$ cat config.mk
export PLATFORM = ihp-sg13g2
export DESIGN_NAME = spike_event_serializer
export DESIGN_NICKNAME = d
export VERILOG_FILES = /design/src/rtl/spike_evt_pkg.sv /design/src/rtl/spike_evt_fifo.sv /design/src/rtl/spike_event_serializer.sv
export SDC_FILE = /design/constraint.sdc
export NUM_CORES = 1
export LEC_CHECK = 0
export BUFFER_PORTS_ARGS = -buffer_cell sg13g2_buf_2
export CAP_MARGIN = 15
export CORE_AREA = 20 20 243 246
export CTS_BUF_LIST = sg13g2_buf_8
export CTS_CLUSTER_DIAMETER = 120
export DETAILED_ROUTE_END_ITERATION = 10
export DIE_AREA = 0 0 263 266
export PLACE_DENSITY = 0.77
export SKIP_CTS_REPAIR_TIMING = 1
export SLEW_MARGIN = 15
export SYNTH_ARGS = -nofsm -noshare
export SYNTH_HDL_FRONTEND = slang
export SYNTH_SLANG_ARGS = --single-unit
export TNS_END_PERCENT = 100
$ cat constraint.sdc
create_clock -name clk -period 1.65 [get_ports clk]
set_input_delay 0.165 -clock clk [delete_from_list [all_inputs] [get_ports clk]]
set_output_delay 0.165 -clock clk [all_outputs]
set_load 0.05 [all_outputs]
$ cat src/rtl/spike_evt_pkg.sv
// spike_evt_pkg: shared FSM encoding, frame and event width constants for the spike event serializer
package spike_evt_pkg;
    typedef enum logic [2:0] {IDLE, SYNC, TS_HI, TS_LO, AMP_HI, AMP_LO} state_t;
    localparam int FRAME_BYTES = 5;
    localparam logic [7:0] SYNC_DEFAULT = 8'hA5;
    localparam int TS_W = 16;
    localparam int AMP_W = 16;
    localparam int EVT_W = TS_W + AMP_W;
endpackage

$ cat src/rtl/spike_evt_fifo.sv
// spike_evt_fifo: synchronous event FIFO, EVT_W x DEPTH
// ports: clk, rst_n (sync active-low), push/din write, pop/dout read (dout shows head),
//        full, empty, level (registered occupancy)
module spike_evt_fifo
    import spike_evt_pkg::*;
#(
    parameter int DEPTH = 8,
    localparam int AW = $clog2(DEPTH)
) (
    input  logic             clk,
    input  logic             rst_n,
    input  logic             push,
    input  logic             pop,
    input  logic [EVT_W-1:0] din,
    output logic [EVT_W-1:0] dout,
    output logic             full,
    output logic             empty,
    output logic [AW:0]      level
);
    logic [EVT_W-1:0] mem [DEPTH];
    logic [AW-1:0] wr_ptr, rd_ptr;

    always_ff @(posedge clk)
        if (push) mem[wr_ptr] <= din;

    always_ff @(posedge clk) begin
        if (!rst_n) begin
            wr_ptr <= '0;
            rd_ptr <= '0;
            level  <= '0;
        end else begin
            if (push) wr_ptr <= wr_ptr + 1'b1;
            if (pop) rd_ptr <= rd_ptr + 1'b1;
            level <= level + (AW+1)'(push) - (AW+1)'(pop);
        end
    end

    assign dout  = mem[rd_ptr];
    assign full  = level == (AW+1)'(DEPTH);
    assign empty = level == '0;
endmodule

$ cat src/rtl/spike_event_serializer.sv
// spike_event_serializer: timestamps spike pulses, buffers them and emits 5-byte frames
// ports: clk, rst_n (sync active-low); spike_in/amp_in event capture;
//        out_data/out_valid/out_ready byte stream; overflow_clr, overflow, drop_cnt drop
//        accounting; fifo_level buffer occupancy
module spike_event_serializer
    import spike_evt_pkg::*;
#(
    parameter int FIFO_DEPTH = 8,
    parameter logic [7:0] SYNC_BYTE = SYNC_DEFAULT,
    localparam int LW = $clog2(FIFO_DEPTH) + 1
) (
    input  logic              clk,
    input  logic              rst_n,
    input  logic              spike_in,
    input  logic [AMP_W-1:0]  amp_in,
    output logic [7:0]        out_data,
    output logic              out_valid,
    input  logic              out_ready,
    input  logic              overflow_clr,
    output logic              overflow,
    output logic [7:0]        drop_cnt,
    output logic [LW-1:0]     fifo_level
);
    logic [TS_W-1:0] ts;
    logic [EVT_W-1:0] frame, head;
    state_t state;
    logic full, empty, hs, pop, push, drop;

    assign hs   = out_valid && out_ready;
    // the head is pulled either from idle or straight out of an accepted last byte
    assign pop  = !empty && (state == IDLE || (state == AMP_LO && hs));
    // a full FIFO still takes the event when the head leaves in the same cycle
    assign push = spike_in && (!full || pop);
    assign drop = spike_in && !push;

    spike_evt_fifo #(.DEPTH(FIFO_DEPTH)) u_fifo (
        .clk   (clk),
        .rst_n (rst_n),
        .push  (push),
        .pop   (pop),
        .din   ({ts, amp_in}),
        .dout  (head),
        .full  (full),
        .empty (empty),
        .level (fifo_level)
    );

    always_ff @(posedge clk) begin
        if (!rst_n) begin
            ts        <= '0;
            frame     <= '0;
            state     <= IDLE;
            out_valid <= 1'b0;
            out_data  <= '0;
            overflow  <= 1'b0;
            drop_cnt  <= '0;
        end else begin
            ts       <= ts + 16'd1;
            overflow <= !overflow_clr && (overflow || drop);
            drop_cnt <= overflow_clr ? 8'd0 : (drop && drop_cnt != 8'hFF) ? drop_cnt + 8'd1 : drop_cnt;
            if (pop) begin
                frame     <= head;
                state     <= SYNC;
                out_valid <= 1'b1;
                out_data  <= SYNC_BYTE;
            end else if (hs) begin
                // frame shifts left so its top byte is always the next one to send
                out_data  <= state == AMP_LO ? 8'h00 : frame[EVT_W-1 -: 8];
                frame     <= frame << 8;
                out_valid <= state != AMP_LO;
                state     <= state == AMP_LO ? IDLE : state_t'(state + 3'd1);
            end
        end
    end
endmodule

==> impl_metrics.yaml <==
status:
  run_status: "finished, final reports clean"
clock_tree:
  worstSkewPairLatency_ns: 0.30
  cts_buffers: 52
  cts_tree: "done"
  clk_pin_slew_ns: 0.03
  root_buffer: "buf_8"
  cts.sinks: 338
  cts.htree.levels: 3
  cts_buffer_depth: 3
finish:
  antenna_cells: 0
  stdcell_count: 1625
  syn_to_final_growth_pct: 16.75
  drive_above_1_share_pct: 10.28
  final_core_util_pct: 66.79
  nets: 1642
sta:
  fin_hold_ws_ns: 0.07857
  finalCritPeriodShare_pct: 96.03
  hold_violations: 0
  slew_viol_final: 0
  maxSlewHeadroom_pct: 83.07
  period_needed_ns: 1.584
  drv_fanout: 0
  skew_ns: 0.009679
  worst_slack_ns: 0.06555
  finalSetupViolations: 0
  max_freq_mhz: 631.1
  worstMarginPinSlew_ns: 0.4245
worst_setup_path:
  endpoint: "u_fifo.mem[1][22]"
  critPathLaunchType: "register"
  crit_required_ns: 1.83
  r2r_cells: 8
  crit_fanout: 8
  worstSetupPathType: "reg2reg"
  r2r-end: "u_fifo.mem[1][22]"
  ff2ff_setup_slack_ns: 0.07
  crit_arrival_ns: 1.76
  crit_path_start: "state[2]"
  reg2reg_from: "state[2]"
  worstSetupEndpointType: "register"
synth:
  seq_area_frac_synth_pct: 58.27
  yosys-top-cells-count: "338 x dfrbpq_1, 289 x mux2_1, 73 x buf_1"
  yosysMostFrequentCell: "dfrbpq_1"
  ys_warn_count: 1
  yosysTopAreaCell: "dfrbpq_1"
  avgSynthCellArea_um2: 24.86
  synth_mux_area_share_pct: 27.04
  synth_xor_area_share_pct: 1.379
  netlist_instances: 1143
  synth_comb_area_leader: "multiplexers"
  ys_ff_latch: 338
  synthFlopType: "dfrbpq_1"
  synthSimpleGateAreaFrac_pct: 5.306
  ys_types: 34
  synth_area_leaders: "dfrbpq_1 58%, mux2_1 18%, mux4_1 8.6%"
  synth_area_mm2: 0.02842
  yosys.area.top_type_share_pct: 58.27
  synth_compound_area_share_pct: 3.933
place:
  place.gp.congestion: 0.4799
  place_ws_ns: 0.01400
  dpl.hpwl_um: 35060
  portBuffers: 42
  placed_cells: 1557
run:
  cap_violations: 0
power_and_ir_drop:
  leakage_nw: 1248
  power_frac_comb_pct: 9.9
  ir_drop_mv: 6.903
  clockPowerShare_pct: 24.0
  finalPower_mw: 18.99
  netSwitchingFraction_pct: 16.55
  pwr-share-seq_pct: 66.2
  switching_power_mw: 3.142
  p_int_mw: 15.85
  p_per_area_mw_per_mm2: 572.5
drt:
  drt-metal2-wl_um: 26580
  num_vias: 9440
  wl_metal4_um: 297
  drc: 0
  antenna_left: 0
  first_iter_violations: 373
  wl_metal3_um: 19770
  routed_wl_um: 46640
  wl_per_cell_um: 28.70
  via_per_inst: 5.809
  drt_first_pass_iters: 4
floorplan:
  well_tap_count: 0
  start_util_pct: 57.21
  die_y_um: 266
  core_mm2: 0.04967
  boundaryPins: 43
  die_w_um: 263
  die_area_mm2: 0.06996
  std_cell_rows: 59
grt:
  overflow: 0
  grt_max_degree: 9
  antenna_found_initial: 0
  grt_pass1_vias: 10210
  grt_pass1_wl_um: 72320
  grt_usage_pct: 8.810
min_path:
  hold_start: "rst_n"
  hp-class: "in2reg"
  holdPathStages: 3
## logic make-up after synthesis
kind of cell | after synthesis
simple gates | 172
buf+inv | 133
xor+xnor | 27
flops | 338
compound gates | 119
other cells | 1
mux | 353
## worst min-delay path by stage
stage,endpoint,slack [ns]
floorplan,out_data[3],0.28
global placement,out_data[3],0.29
detailed placement,out_data[6],0.29
CTS,overflow,0.06
global route,overflow,0.07
finish,overflow,0.08
## power groups by stage
stage | clock [mW] | combinational [mW] | sequential, mW
2_1_floorplan | 0 | 1.44 | 12.6
3_3_place_gp | 0 | 1.79 | 12.7
3_5_place_dp | 0 | 1.83 | 12.7
4_1_cts | 4.60 | 1.85 | 12.6
5_1_grt | 4.86 | 2.02 | 12.6
6_report | 4.55 | 1.87 | 12.6
## registers in the layout (all words and copies together) (netlist names), named ones only
register       flops
u_fifo.mem       256
overflow           1
out_data           8
ts                16
u_fifo.rd_ptr      3
state              3
out_valid          1
frame             32
u_fifo.wr_ptr      3
u_fifo.level       4
drop_cnt           8
## cells in the final DEF (no fill, tap or decap), drive strengths merged
cell type and instances:
or3 1, nor4 8, nand2b 27, nand4 8, dfrbpq 338, buf 262
a21oi 55, nor2 40, and4 2, nand2 33, xnor2 15, o21ai 55
nor3 12, a21o 2, and2 7, a22oi 5, mux4 64, and3 2
a221oi 2, xor2 12, nand3b 1, nand3 25, or4 2, nor2b 1
mux2 289, inv 16, tiehi 338, or2 3
## worst max-delay path, cell delays in order, from the launching register on
cell	delay, ns
dfrbpq_2	0.21
buf_2	0.10
nand4_1	0.19
a21oi_2	0.14
o21ai_1	0.17
or4_1	0.26
buf_8	0.12
buf_1	0.12
mux2_1	0.15
## routing by layer
metal	vias up	track usage [%]	share of wire, %
Metal1	5064	-	-
Metal2	4295	23.07	57
Metal3	81	13.30	42
Metal4	0	0	0.64
Metal5	-	0	0
## through the flow
step | TNS (ns) | cell area (um2)
final | 0 | 33170
after global routing | -0.06533 | 33170
after CTS | -0.04591 | 33040
after detailed placement | 0 | 31670
after global placement | 0 | 31670
after floorplan | 0 | 30860
## final cells by class
type	count	area, um2
Clock inverter	1	18.14
Multi-Input combinational cell	671	10700
Timing Repair Buffer	205	2014
Sequential cell	338	16560
Clock buffer	57	1344
Fill cell	2167	16500
Tie cell	338	2453
Inverter	15	81.65
No activity file was read; power rests on OpenSTA's default activity.
